[config.mk]
export PLATFORM = asap7
export DESIGN_NAME = if_fetch
export DESIGN_NICKNAME = d
export VERILOG_FILES = /design/src/rtl/if_fetch_pkg.sv /design/src/rtl/if_fetch_hold_buf.sv /design/src/rtl/if_fetch.sv
export SDC_FILE = /design/constraint.sdc
export NUM_CORES = 1
export LEC_CHECK = 0
export BUFFER_PORTS_ARGS = -buffer_cell BUFx2_ASAP7_75t_R
export CELL_PAD_IN_SITES_DETAIL_PLACEMENT = 0
export CELL_PAD_IN_SITES_GLOBAL_PLACEMENT = 1
export CORE_MARGIN = 0.5
export CORE_UTILIZATION = 44
export CORNER = TC
export DETAILED_ROUTE_END_ITERATION = 16
export PLACE_DENSITY_LB_ADDON = 0.1
export SLEW_MARGIN = 40
export SYNTH_ARGS = -nofsm -noshare
export SYNTH_HDL_FRONTEND = slang
export SYNTH_HIERARCHICAL = 1
export SYNTH_MINIMUM_KEEP_SIZE = 0
export SYNTH_SLANG_ARGS = --single-unit
[constraint.sdc]
# times in ps, capacitances in fF
create_clock -name clk_i -period 415 [get_ports clk_i]
set_input_delay 20.75 -clock clk_i [delete_from_list [all_inputs] [get_ports clk_i]]
set_output_delay 20.75 -clock clk_i [all_outputs]
set_load 0.5 [all_outputs]
[src/rtl/if_fetch_pkg.sv]
// Shared definitions for the instruction-fetch stage.
package if_fetch_pkg;

  localparam logic [31:0] RESET_PC_DEFAULT = 32'h0000_0000;
  localparam logic [31:0] BUBBLE           = 32'b0;

  typedef enum logic [1:0] {
    ST_REQ  = 2'd0,
    ST_WAIT = 2'd1,
    ST_HOLD = 2'd2
  } fetch_state_e;

  // B-type branch immediate field of an instruction word.
  function automatic logic [11:0] b_imm(input logic [31:0] inst);
    return {inst[31], inst[7], inst[30:25], inst[11:8]};
  endfunction

endpackage

[src/rtl/if_fetch_hold_buf.sv]
// One-entry pc/instruction buffer for a word that arrives while the output is stalled.
module fetch_hold_buf (
  input  logic        clk_i,
  input  logic        rst_i,
  input  logic        load_i,
  input  logic        drain_i,
  input  logic        clear_i,
  input  logic [31:0] pc_i,
  input  logic [31:0] inst_i,
  output logic [31:0] pc_o,
  output logic [31:0] inst_o
);
  import if_fetch_pkg::*;

  logic [31:0] pc_q, pc_d;
  logic [31:0] inst_q, inst_d;

  // Capture on load; drain and clear both empty the entry.
  always_comb begin
    pc_d   = pc_q;
    inst_d = inst_q;
    if (clear_i || drain_i) begin
      pc_d   = '0;
      inst_d = BUBBLE;
    end else if (load_i) begin
      pc_d   = pc_i;
      inst_d = inst_i;
    end
  end

  // Buffer registers.
  always_ff @(posedge clk_i) begin
    if (rst_i) begin
      pc_q   <= '0;
      inst_q <= '0;
    end else begin
      pc_q   <= pc_d;
      inst_q <= inst_d;
    end
  end

  assign pc_o   = pc_q;
  assign inst_o = inst_q;

endmodule

[src/rtl/if_fetch.sv]
// Instruction fetch: one outstanding memory request, stall buffering and branch redirect.
module if_fetch
  import if_fetch_pkg::*;
#(
  parameter logic [31:0] RESET_PC = RESET_PC_DEFAULT
) (
  input  logic        clk_i,
  input  logic        rst_i,
  input  logic        hazard_i,
  input  logic        flush_i,
  input  logic [31:0] branch_target_i,
  output logic        imem_req_o,
  output logic [31:0] imem_addr_o,
  input  logic        imem_ready_i,
  input  logic        imem_valid_i,
  input  logic [31:0] imem_rdata_i,
  output logic [31:0] pc_o,
  output logic [31:0] inst_o,
  output logic [11:0] pcIm_o,
  output logic        valid_o
);

  fetch_state_e state_q, state_d;
  logic [31:0]  fetch_pc_q, fetch_pc_d;
  logic         drop_q, drop_d;
  logic [31:0]  pc_q, pc_d;
  logic [31:0]  inst_q, inst_d;
  logic [11:0]  pcim_q, pcim_d;
  logic         valid_q, valid_d;

  logic         buf_load, buf_drain, buf_clear;
  logic [31:0]  buf_pc, buf_inst;
  logic         slot_free;
  logic         rsp_take;

  assign slot_free = !valid_q || !hazard_i;
  assign rsp_take  = (state_q == ST_WAIT) && imem_valid_i && !drop_q;

  fetch_hold_buf u_hold_buf (
    .clk_i   (clk_i),
    .rst_i   (rst_i),
    .load_i  (buf_load),
    .drain_i (buf_drain),
    .clear_i (buf_clear),
    .pc_i    (fetch_pc_q),
    .inst_i  (imem_rdata_i),
    .pc_o    (buf_pc),
    .inst_o  (buf_inst)
  );

  // State and datapath registers.
  always_ff @(posedge clk_i) begin
    if (rst_i) begin
      state_q    <= ST_REQ;
      fetch_pc_q <= {RESET_PC[31:2], 2'b00};
      drop_q     <= 1'b0;
      pc_q       <= '0;
      inst_q     <= '0;
      pcim_q     <= '0;
      valid_q    <= 1'b0;
    end else begin
      state_q    <= state_d;
      fetch_pc_q <= fetch_pc_d;
      drop_q     <= drop_d;
      pc_q       <= pc_d;
      inst_q     <= inst_d;
      pcim_q     <= pcim_d;
      valid_q    <= valid_d;
    end
  end

  // Next state and drop flag; a redirect overrides every other transition.
  always_comb begin
    state_d = state_q;
    drop_d  = drop_q;
    if (flush_i) begin
      unique case (state_q)
        ST_REQ: begin
          // An accepted request now belongs to the old path, so its response must be dropped.
          if (imem_req_o && imem_ready_i) begin
            state_d = ST_WAIT;
            drop_d  = 1'b1;
          end
        end
        ST_WAIT: begin
          if (imem_valid_i) begin
            state_d = ST_REQ;
            drop_d  = 1'b0;
          end else begin
            drop_d  = 1'b1;
          end
        end
        ST_HOLD: state_d = ST_REQ;
        default: state_d = ST_REQ;
      endcase
    end else begin
      unique case (state_q)
        ST_REQ: begin
          if (imem_req_o && imem_ready_i) state_d = ST_WAIT;
        end
        ST_WAIT: begin
          if (imem_valid_i) begin
            if (drop_q) begin
              drop_d  = 1'b0;
              state_d = ST_REQ;
            end else if (slot_free) begin
              state_d = ST_REQ;
            end else begin
              state_d = ST_HOLD;
            end
          end
        end
        ST_HOLD: begin
          if (!hazard_i) state_d = ST_REQ;
        end
        default: state_d = ST_REQ;
      endcase
    end
  end

  // Memory request, fetch pointer, presented instruction and buffer control.
  always_comb begin
    imem_req_o  = (state_q == ST_REQ) && !rst_i;
    imem_addr_o = fetch_pc_q;
    fetch_pc_d  = fetch_pc_q;
    pc_d        = pc_q;
    inst_d      = inst_q;
    pcim_d      = pcim_q;
    valid_d     = valid_q;
    buf_load    = 1'b0;
    buf_drain   = 1'b0;
    buf_clear   = 1'b0;
    if (flush_i) begin
      fetch_pc_d = branch_target_i & 32'hFFFF_FFFC;
      valid_d    = 1'b0;
      inst_d     = BUBBLE;
      pcim_d     = '0;
      buf_clear  = 1'b1;
    end else begin
      // Consumption first; a word loaded below in the same cycle overrides the bubble.
      if (valid_q && !hazard_i) begin
        valid_d = 1'b0;
        inst_d  = BUBBLE;
        pcim_d  = '0;
      end
      if (rsp_take) begin
        fetch_pc_d = fetch_pc_q + 32'd4;
        if (slot_free) begin
          pc_d    = fetch_pc_q;
          inst_d  = imem_rdata_i;
          pcim_d  = b_imm(imem_rdata_i);
          valid_d = 1'b1;
        end else begin
          buf_load = 1'b1;
        end
      end else if ((state_q == ST_HOLD) && !hazard_i) begin
        pc_d      = buf_pc;
        inst_d    = buf_inst;
        pcim_d    = b_imm(buf_inst);
        valid_d   = 1'b1;
        buf_drain = 1'b1;
      end
    end
  end

  assign pc_o    = pc_q;
  assign inst_o  = inst_q;
  assign pcIm_o  = pcim_q;
  assign valid_o = valid_q;

endmodule

# Yosys cells after proc, flatten, opt, wreduce, memory -nomap -nowiden
# Cells that the tools add are included.
[totals]
out_inout_bits = 110
reg_bits = 176
input_bits = 70
[classes]
bitwise_logic = 1
add_sub_neg = 1
reduce_logical = 23
mux = 39
eq_ne = 6
[op_table]
columns = ["op", "n"]
rows = [
  ["two-way mux 32 bit", 9],
  ["two-way mux 12 bit", 4],
  ["adder 32 x 3 -> 32 bit, second input constant", 1],
  ["two-way mux 1 bit", 16],
  ["two-way mux 2 bit", 7],
  ["nonzero test 2 bit", 5],
  ["logical AND 1 bit", 6],
  ["inequality test 3 bit, second input constant", 2],
  ["case mux 2 bit (3 select lines)", 1],
  ["zero test 1 bit", 4],
  ["inequality test 2 bit, second input constant", 2],
  ["case mux 2 bit (2 select lines)", 1],
  ["AND reduction 4 bit", 1],
  ["OR reduction 2 bit", 2],
  ["AND reduction 3 bit", 1],
  ["equality test 2 x 1 -> 1 bit, second input constant", 1],
  ["equality test 2 bit, second input constant", 1],
  ["zero test 2 bit", 1],
  ["logical OR 1 bit", 2],
  ["case mux 1 bit (2 select lines)", 1],
  ["AND reduction 2 bit", 1],
  ["NOT 1 bit", 1],
]

# Longest topological paths before layout
# Gate-level depths: netlist of run 1.
[depth]
depth_word = 7
depth_mapped = 8
ltp_nobuf = 5

# Cells and area by module
# The synthesis of run 1 kept the hierarchy.
[modules_own_cells]
columns = ["mod", "area_per_inst_um2", "n_inst", "cells_per_inst"]
rows = [
  ["if_fetch", 85.293, 1, 681],
  ["fetch_hold_buf", 42.195, 1, 341],
]

# Worst setup path before layout of run 1
# OpenSTA, ideal clock, no wires.
[synth_path]
path_kind = "register to register"
startpoint = "reg state_q[1]"
endpoint = "reg u_hold_buf.inst_q[0], in the netlist u_hold_buf/inst_o[0]"
stages_incl_launch_ff = 9
synth_period_minus_slack_ps = 318.2
t_arrival_ps = 300.3
setup_ps = 18.0
slack_ps = 96.8
required_ps = 397.0
cell_sequence = "DFFHQNx1 -> INVx1 -> AND3x1 -> BUFx2 -> BUFx2 -> AND2x2 -> NOR3x2 -> BUFx2 -> OA21x2"
[synth_via]
elab_chain_cells = 7
[synth_lines]
columns = ["element", "line_no", "rtl"]
rows = [
  ["from (decl)", "if_fetch.sv:23", "fetch_state_e state_q, state_d;"],
  ["from (signal assigned)", "if_fetch.sv:62", "state_q <= state_d;"],
  ["equality test 2 bit / equality test 2 x 1 -> 1 bit (equally long branches)", "if_fetch.sv:156, if_fetch.sv:37", ""],
  ["logical AND 1 bit (on tied branches)", "if_fetch.sv:156, if_fetch.sv:37", ""],
  ["two-way mux 1 bit / logical AND 1 bit (equally long branches)", "if_fetch.sv:156, if_fetch.sv:37", ""],
  ["two-way mux 1 bit *", "if_fetch.sv:146", "if (rsp_take) begin"],
  ["two-way mux 1 bit *", "if_fetch.sv:133", "if (flush_i) begin"],
  ["via buf_drain", "if_fetch.sv:31", "logic buf_load, buf_drain, buf_clear;"],
  ["logical OR 1 bit *", "if_fetch_hold_buf.sv:22", "if (clear_i || drain_i) begin"],
  ["OR reduction 2 bit (no line) *", "-", ""],
  ["to (signal assigned)", "if_fetch_hold_buf.sv:38", "inst_q <= inst_d;"],
  ["to (decl)", "if_fetch_hold_buf.sv:16", "logic [31:0] inst_q, inst_d;"],
]
# Mark *: on every way through the listed nets, which the timed path passes. The rest lies on a longest branch.
# A chain may end at the register's enable or synchronous reset.

# Worst setup path after layout of run 1
[layout_path]
startpoint = "reg state_q[1]"
endpoint = "reg u_hold_buf.pc_q[29], in the netlist u_hold_buf/pc_o[29]"
[layout_rtl]
columns = ["element", "line_no", "rtl"]
rows = [
  ["equality test 2 x 1 -> 1 bit", "if_fetch.sv:37", "assign rsp_take = (state_q == ST_WAIT) && imem_valid_i && !drop_q;"],
  ["logical AND 1 bit (2 in series)", "if_fetch.sv:37", ""],
  ["two-way mux 1 bit", "if_fetch.sv:146", ""],
  ["two-way mux 1 bit", "if_fetch.sv:133", ""],
  ["via buf_load", "if_fetch.sv:31", ""],
  ["to (signal assigned)", "if_fetch_hold_buf.sv:37", "pc_q <= pc_d;"],
  ["to (decl)", "if_fetch_hold_buf.sv:15", "logic [31:0] pc_q, pc_d;"],
]
# The timed path passes the listed nets, and every way through them passes these cells.

==> results.cfg, run 1 <==
[pwr]
p_seq_frac = 0.470
powerDensity_nw_per_um2 = 6940
p_comb_frac = 0.111
p_sw_frac = 0.269
pwr-share-clk = 0.419
intPower_w = 0.000811
ir_drop_mv = 2.58
power.switching_w = 0.000299
p_leak_nw = 159

[timing]
relSlewSlack = 0.518
worst_slew_pin_slew_ps = 154
final_max_slew_viol_count = 0
setup_viol = 0
rsz0062_at_grt = no
skew_ps = 7.82
finalSetupTns_ps = 0
post-route-period-util = 0.939
fin_hold_ws_ps = 2.71
max_freq_mhz = 2570
hold_viol = 0
min_period_ps = 390

[routing]
routed-via-count = 9656
drtPass1Iterations = 4
detail-route-antenna-nets = 0
wl_m4_um = 154
wl_m2_um = 1190
drt-initial-drc-count = 200
m3_wirelength_um = 1330
drc = 0
vias_per_cell = 6.54
wire_per_inst_um = 1.87
routed_wl_um = 2750

[logic_synthesis]
syn_inst = 1022
syn_area_um2 = 127
yosys-top-cells-area = DFFHQNx1 40%, OA21x2 7.1%, INVx1 6.1%
synth-seq-cells = 174
syn_avg_cell_area_um2 = 0.125
synth_cell_types = 30
ys_seq_area_frac = 0.398
ys_warn_count = 33
synth_top_area_share = 0.398
yosysTopAreaCell = DFFHQNx1

[cts]
cts_buffer_depth = 2
clkSinkCount = 174
root_buffer = BUFx4
clk_latency_ps = 88
h-tree-depth = 4
path_clk_slew_ps = 18
cts_tree = built
postCtsSetupRepairBufs = 0
cts_buffers = 17

[die]
dieArea_um2 = 325
ios = 180
chipWidth_um = 18.0
fp-row-count = 62
die_y_um = 18.0
start_util = 0.449
core_area_um2 = 284

[min_path]
min_from = flush_i
min_to = imem_addr_o[2]
hold_depth = 4
min_path_type = input pin to flop

[layout]
final_common_cell = BUFx2
insertedDiodeCount = 0
drive_gt1_frac = 0.480
area_growth_pct = 25.5
mostFrequentLayoutCells = 347 x BUFx2, 179 x INVx1, 174 x DFFHQNx1
nNetsFinal = 1409

[critical_path]
start_kind = flop
cp_max_fo = 52
critPathCaptureType = flop
r2r_slack_ps = 25
rr_startpoint = state_q[1]
cp.required_ps = 486
rr_worst_depth = 7
crit_type = flop to flop
r2r-end = u_hold_buf/pc_o[29]
arrival_ps = 461
startpoint = state_q[1]

[placement]
io_buffer_count = 175
gp_congestion = 0.546
hpwl_um = 1790

[grt]
grt_max_degree = 110
overflow = 0
grt_pass1_wl_um = 4400
grt_pass1_vias = 9000
grt_usage = 0.105

[outcome]
status = complete, no violations

[run]
drv_cap = 0
## synthesized netlist by cell type (all sizes together)
library cell  number
NAND2             43
OR5                5
AND3              12
AO22              11
AND5               1
AO221              4
OR3               41
DFFHQN           174
NOR3               1
OA21              89
OA211             54
NOR2              82
AOI211            30
AO32              19
TIELO              1
AOI22             12
AOI21             27
AO21              11
AND2              81
AND4               3
OR4               17
XNOR2              8
OAI21             26
OR2               14
BUF               77
INV              179
## area by class of cell
class	count	area, µm²
inverter	179	7.83
sequential	174	50.7
fill	1613	124
timing repair buffer	372	28.6
clock buffer	20	4.21
multi-input combinational	591	62.0
tie	4	0.175
tap	124	3.62
clock inverter	12	2.76
## metrics by stage
step / std cells / total power [W] / area [µm²] / util / worst slack, ps
after floorplan: 1025 / 0.000605 / 128 / - / 96.8
after global placement: 1268 / 0.000640 / 139 / 0.491 / 61.1
after detailed placement: 1268 / 0.000640 / 139 / 0.491 / 59.3
after CTS: 1465 / 0.00111 / 158 / 0.558 / 51.3
after global routing: 1476 / 0.00114 / 160 / 0.564 / 12.7
final: 1476 / 0.00111 / 160 / 0.564 / 25.3
## metal layers
layer | vias up | track usage | share of wire
M7 | - | 0 | 0
M6 | 0 | 0 | 0
M5 | 0 | 0.0230 | 0.028
M4 | 110 | 0.0240 | 0.056
M3 | 413 | 0.210 | 0.48
M2 | 5138 | 0.253 | 0.43
M1 | 3995 | - | -
## how the worst max path moves through the flow
stage / to / slack, ps / cells after the start
after global placement: u_hold_buf/pc_o[29] / 61 / 5
after detailed placement: u_hold_buf/pc_o[29] / 59 / 5
final: u_hold_buf/pc_o[29] / 25 / 7
after CTS: imem_addr_o[31] / 51 / 6
after floorplan: u_hold_buf/inst_o[0] / 97 / 8
after global routing: u_hold_buf/pc_o[29] / 13 / 7
## repair_timing
item / CTS / global route
gates resized for setup: 0 / 0
hold endpoints to repair: 117 / 7
hold buffers: 165 / 7
## power by group through the flow
stage               Combinational [W]  Sequential (W)  Clock [W]
floorplan                   0.0000673        0.000538          0
global placement            0.0000987        0.000541          0
detailed placement          0.0000986        0.000541          0
CTS                          0.000123        0.000523   0.000469
global route                 0.000130        0.000522   0.000485
finish                       0.000123        0.000522   0.000465
## worst max-delay path: stages (launching register included)
cell      delay [ps]
DFFHQNx1          72
AND4x1            68
AND3x1            42
BUFx6f            32
BUFx16f           33
BUFx24            37
AND2x2            33
OA21x2            21
## registers in the layout, summed over array words and instances (netlist names)
name,count
inst_o,32
pc_o,32
u_hold_buf/inst_o,32
u_hold_buf/pc_o,32
imem_addr_o,30
pcIm_o,12
state_q,2
drop_q,1
valid_o,1
## logic make-up (layout without fill, tap and decap cells)
| kind of cell | after synthesis | after routing | synth area share |
|---|---|---|---|
| XOR/XNOR | 8 | 8 | 0.0103 |
| AO/OA/AOI/OAI | 283 | 283 | 0.265 |
| flip-flops | 174 | 174 | 0.398 |
| buffers and inverters | 256 | 583 | 0.115 |
| other | 1 | 4 | 0.000343 |
| AND/OR/NAND/NOR | 300 | 300 | 0.211 |
Power figures use the tool's default switching activity.
==> run 2: changes to the inputs <==
--- a/config.mk
+++ b/config.mk
@@ -5,13 +5,13 @@
 export SDC_FILE = /design/constraint.sdc
 export NUM_CORES = 1
 export LEC_CHECK = 0
-export BUFFER_PORTS_ARGS = -buffer_cell BUFx2_ASAP7_75t_R
 export CELL_PAD_IN_SITES_DETAIL_PLACEMENT = 0
 export CELL_PAD_IN_SITES_GLOBAL_PLACEMENT = 1
 export CORE_MARGIN = 0.5
-export CORE_UTILIZATION = 44
+export CORE_UTILIZATION = 49
 export CORNER = TC
 export DETAILED_ROUTE_END_ITERATION = 16
+export DONT_BUFFER_PORTS = 1
 export PLACE_DENSITY_LB_ADDON = 0.1
 export SLEW_MARGIN = 40
 export SYNTH_ARGS = -nofsm -noshare
==> run 2 against run 1 <==
Net effect:
- wire length down 2.2%
- global-route usage up 0.65 points
- die area down 9.6%
- fmax up 6.3%
- critical endpoint is now imem_addr_o[30]
- largest cell class unchanged
- highest routed layer unchanged
==> results.cfg, run 2 (synthesis gave the netlist of run 1 again) <==
[critical_path]
crit_type = flop to flop
start_kind = flop
cp_max_fo = 12
cp.required_ps = 495
arrival_ps = 446
critPathCaptureType = flop

[layout]
drive_gt1_frac = 0.440
nNetsFinal = 1313
insertedDiodeCount = 0
area_growth_pct = 19.6
mostFrequentLayoutCells = 252 x BUFx2, 179 x INVx1, 174 x DFFHQNx1
final_common_cell = BUFx2
final_util = 0.597
stdcell_area_um2 = 152

[placement]
placed_area_um2 = 126
pre_cts_slack_ps = 62.7
hpwl_um = 1670
io_buffer_count = 0
gp_congestion = 0.540

[timing]
setup_viol = 0
skew_ps = 5.79
max_freq_mhz = 2730
post-route-period-util = 0.884
fin_ws_ps = 48.2
rsz0062_at_grt = no
relSlewSlack = 0.452
final_max_slew_viol_count = 0
finalSetupTns_ps = 0
hold_viol = 0
min_period_ps = 367
worst_slew_pin_slew_ps = 175

[routing]
routed_wl_um = 2690
routed-via-count = 9339
drt-initial-drc-count = 110
detail-route-antenna-nets = 0
drtPass1Iterations = 3
vias_per_cell = 6.80
wire_per_inst_um = 1.96
drc = 0

[grt]
grt_pass1_vias = 8883
grt_pass1_wl_um = 4310
overflow = 0
grt_max_degree = 86
grt_usage = 0.111

[cts]
root_buffer = BUFx4
path_clk_slew_ps = 18
h-tree-depth = 4
clk_latency_ps = 86
cts_buffers = 17
cts_buffer_depth = 2
cts_tree = built
cts_resized = 0
clkSinkCount = 174

[die]
die_y_um = 17.1
fp-row-count = 59
core_area_um2 = 255
chipWidth_um = 17.1
ios = 180
start_util = 0.499
dieArea_um2 = 293

[pwr]
powerDensity_nw_per_um2 = 7210
ir_drop_mv = 2.79
p_leak_nw = 148
p_total_w = 0.00110

[run]
drv_cap = 0

[outcome]
status = complete, no violations

[min_path]
min_path_type = input pin to flop
==> run 2: cell count changes in the layout (fill, tap and decap cells not counted), sizes merged <==
cell and delta:
CKINVDC -1, BUF -95
==> run 2: layer usage <==
metal  routed length (µm)  GRT usage  up-vias  share of wire
M5                     82     0.0292        0          0.030
M2                   1200      0.273     4977           0.44
M3                   1220      0.211      444           0.45
M7                      0          0        -              0
M6                      0          0        0              0
M1                      -          -     3801              -
M4                    189     0.0316      117          0.070
==> run 2: path summary, 6_finish.rpt <==
kind | startpoint | slack, ps | cells past startpoint | endpoint
worst max-delay path | imem_addr_o[10] | 48 | 6 | imem_addr_o[30]
worst min-delay path | branch_target_i[3] | 5 | 5 | imem_addr_o[3]
worst max register to register | imem_addr_o[10] | 48 | 6 | imem_addr_o[30]
worst min register to register | pc_o[10] | 58 | 1 | pc_o[10]
==> run 2: final cells by class <==
class	count	area, µm²
sequential	174	50.7
tap	118	3.44
multi-input combinational	591	62.0
tie	4	0.175
fill	1484	103
clock buffer	21	4.43
inverter	179	7.83
clock inverter	11	2.39
timing repair buffer	276	21.4
==> run 2: timing repair <==
item	in CTS	in global routing
endpoints found under the hold margin	162	27
setup buffers	0	0
hold buffers	227	25
==> run 2: per-stage QoR <==
step / std cells / hold WS [ps]
final: 1374 / 4.64
after global routing: 1374 / 0.111
after CTS: 1346 / -31.0
after detailed placement: 1087 / 21.3
after global placement: 1085 / 19.7
after floorplan: 1025 / 27.7
==> run 2: critical path: stages, from the launching register on <==
cell and delay [ps]:
DFFHQNx1 71, OR5x1 65, OR5x1 88, OR2x2 49, OR4x1 37, AO32x1 29, BUFx2 19
==> run 2: report_power, final <==
part | total, W | internal (W) | switching (W) | leakage, nW
Sequential | 0.000522 | 0.000510 | 0.0000123 | 38.4
Clock | 0.000463 | 0.000243 | 0.000219 | 8.38
Combinational | 0.000114 | 0.0000590 | 0.0000553 | 101
Total | 0.00110 | 0.000812 | 0.000287 | 148
==> run 3: changes to the inputs <==
--- a/config.mk
+++ b/config.mk
@@ -5,6 +5,7 @@
 export SDC_FILE = /design/constraint.sdc
 export NUM_CORES = 1
 export LEC_CHECK = 0
+export ABC_AREA = 1
 export CELL_PAD_IN_SITES_DETAIL_PLACEMENT = 0
 export CELL_PAD_IN_SITES_GLOBAL_PLACEMENT = 1
 export CORE_MARGIN = 0.5
==> run 3 against run 2 <==
Net effect:
- sequential share of layout area fell by 4.6 points
- fmax fell by 5.9%
- clock skew rose by 0.94 ps
- wire length rose by 8.4%
- clock-buffer cell count rose by 3
- cell area rose by 16%
- die area rose by 15%
- first-iteration DRC count rose by 38%
- critical path depth rose by 4
- sequential power fell by 1%
- register-to-register slack got worse by 23 ps
==> results.cfg, run 3 <==
[outcome]
status = complete, no violations

[layout]
insertedDiodeCount = 0
nNetsFinal = 1631
final_common_cell = NOR2x1
drive_gt1_frac = 0.373
area_growth_pct = 19.7
mostFrequentLayoutCells = 314 x NOR2x1, 313 x BUFx2, 195 x INVx1
final_util = 0.591
fin_cells = 1702

[critical_path]
worstPathCellList = INVx2 -> NAND3x2 -> NOR2x2 -> NAND2x2 -> NOR2x1 -> BUFx2 -> OR3x1 -> BUFx2 -> NOR2x1 -> BUFx2
slowest_delay_ps = 91
cp.required_ps = 488
cp_slowest_cell = NAND2x2
critPathCaptureType = flop
crit_type = flop to flop
start_kind = flop
cp_max_fo = 27
worst_path_most_repeated_cell = BUFx2
arrival_ps = 462

[routing]
wl_m2_um = 1350
wire_per_inst_um = 1.72
drc = 0
routed_wl_um = 2920
drtPass1Iterations = 4
detail-route-antenna-nets = 0
highest_layer = M5
m3_wirelength_um = 1300
vias_per_cell = 6.16
routed-via-count = 10500
wl_m4_um = 188
drt-initial-drc-count = 152

[logic_synthesis]
ys_seq_area_frac = 0.343
synth_common_cells = 314 x NOR2x1, 196 x INVx1, 174 x DFFHQNx1
synth-async-reset-ratio = 0
syn_area_um2 = 148
synth_most_common_cell = NOR2x1
yosys-top-cells-area = DFFHQNx1 34%, NOR2x1 19%, AND2x2 8.1%
synth-seq-cells = 174
synth_cell_types = 30
synth_top_area_share = 0.343
syn_inst = 1275
yosysTopAreaCell = DFFHQNx1
syn_avg_cell_area_um2 = 0.116
synth_ff_type = DFFHQNx1
ys_warn_count = 33

[cts]
clkSinkCount = 174
clk_latency_ps = 87
cts_tree = built
postCtsSetupRepairBufs = 0
cts_buffers = 17
root_buffer = BUFx4
path_clk_slew_ps = 17
cts_buffer_depth = 2
h-tree-depth = 4

[pwr]
p_leak_nw = 169
pwr-share-clk = 0.437
p_comb_frac = 0.119
intPower_w = 0.000873
ir_drop_mv = 2.73
power.switching_w = 0.000290
powerDensity_nw_per_um2 = 6570
p_sw_frac = 0.250
p_seq_frac = 0.444

[timing]
post-route-period-util = 0.939
skew_ps = 6.73
final_max_slew_viol_count = 0
finalSetupTns_ps = 0
hold_viol = 0
max_freq_mhz = 2570
rsz0062_at_grt = no
relSlewSlack = 0.456
fin_ws_ps = 25.4
worst_slew_pin_slew_ps = 174
fin_hold_ws_ps = 3.76
setup_viol = 0
min_period_ps = 390

[placement]
pre_cts_slack_ps = 55.8
hpwl_um = 1860
io_buffer_count = 0
gp_congestion = 0.546
dpl.cell_count = 1354

[die]
start_util = 0.494
core_area_um2 = 300
dieArea_um2 = 338
fp-row-count = 64
chipWidth_um = 18.4
die_y_um = 18.4
ios = 180

[grt]
grt_pass1_wl_um = 4720
grt_usage = 0.107
grt_max_degree = 99
grt_pass1_vias = 9977
overflow = 0

[min_path]
min_path_type = input pin to flop

[run]
drv_cap = 0
-- run 3: changes by cell type in the layout (fill, tap and decap cells not counted), sizes merged, moves of 42 or more --
| cell | previous run | this run |
|---|---|---|
| OA211 | 54 | 2 |
| AND2 | 81 | 137 |
| OA21 | 89 | 47 |
| NAND2 | 43 | 101 |
| BUF | 297 | 355 |
| NOR2 | 82 | 332 |
-- run 3: metrics by stage --
step	area [µm²]	total power (W)
floorplan	148	0.000618
global placement	146	0.000619
CTS	174	0.00116
global route	177	0.00119
finish	177	0.00116
detailed placement	146	0.000619
-- run 3: repair_timing --
action	4_1_cts	5_1_grt
hold buffers	279	33
hold endpoints to repair	121	29
endpoints found under the setup margin	0	0
resized for setup	0	0
-- run 3: path summary, 6_finish.rpt --
kind / startpoint / endpoint / slack [ps] / depth (start not counted)
worst max-delay path: state_q[0] / inst_o[0] / 25 / 10
worst min-delay path: hazard_i / valid_o / 4 / 5
worst max register to register: state_q[0] / inst_o[0] / 25 / 10
worst min register to register: pc_o[10] / pc_o[10] / 68 / 2
-- run 3: cell families after synthesis --
group,Yosys count,share of synthesized area
and+or+nand+nor,615,0.380
buffers and inverters,269,0.112
AOI/OAI and AO/OA,210,0.158
DFF,174,0.343
xor gates and xnor gates,6,0.00650
other,1,0.000296
-- run 3: worst max-delay path, delay by kind of cell (launching register included) --
kind	cells	cell delay (ps)
DFF	1	70
and+or+nand+nor	6	214
buffers and inverters	4	82
-- run 3: routing by layer --
| layer | vias up | global-route usage |
|---|---|---|
| M1 | 4415 | - |
| M5 | 0 | 0.0274 |
| M3 | 406 | 0.200 |
| M6 | 0 | 0 |
| M4 | 115 | 0.0312 |
| M7 | - | 0 |
| M2 | 5549 | 0.267 |
-- run 3: layout make-up --
cell class	count	area, µm²
tap	128	3.73
tie	4	0.175
clock buffer	24	5.60
fill	1775	122
inverter	202	8.97
sequential	174	50.7
multi-input combinational	831	80.6
clock inverter	8	1.88
timing repair buffer	331	25.3
-- run 3: power groups by stage --
| stage | clock network (W) | registers, W | logic [W] |
|---|---|---|---|
| after global routing | 0.000530 | 0.000517 | 0.000146 |
| after detailed placement | 0 | 0.000535 | 0.0000839 |
| after floorplan | 0 | 0.000534 | 0.0000840 |
| final | 0.000509 | 0.000517 | 0.000138 |
| after CTS | 0.000516 | 0.000517 | 0.000131 |
| after global placement | 0 | 0.000535 | 0.0000837 |
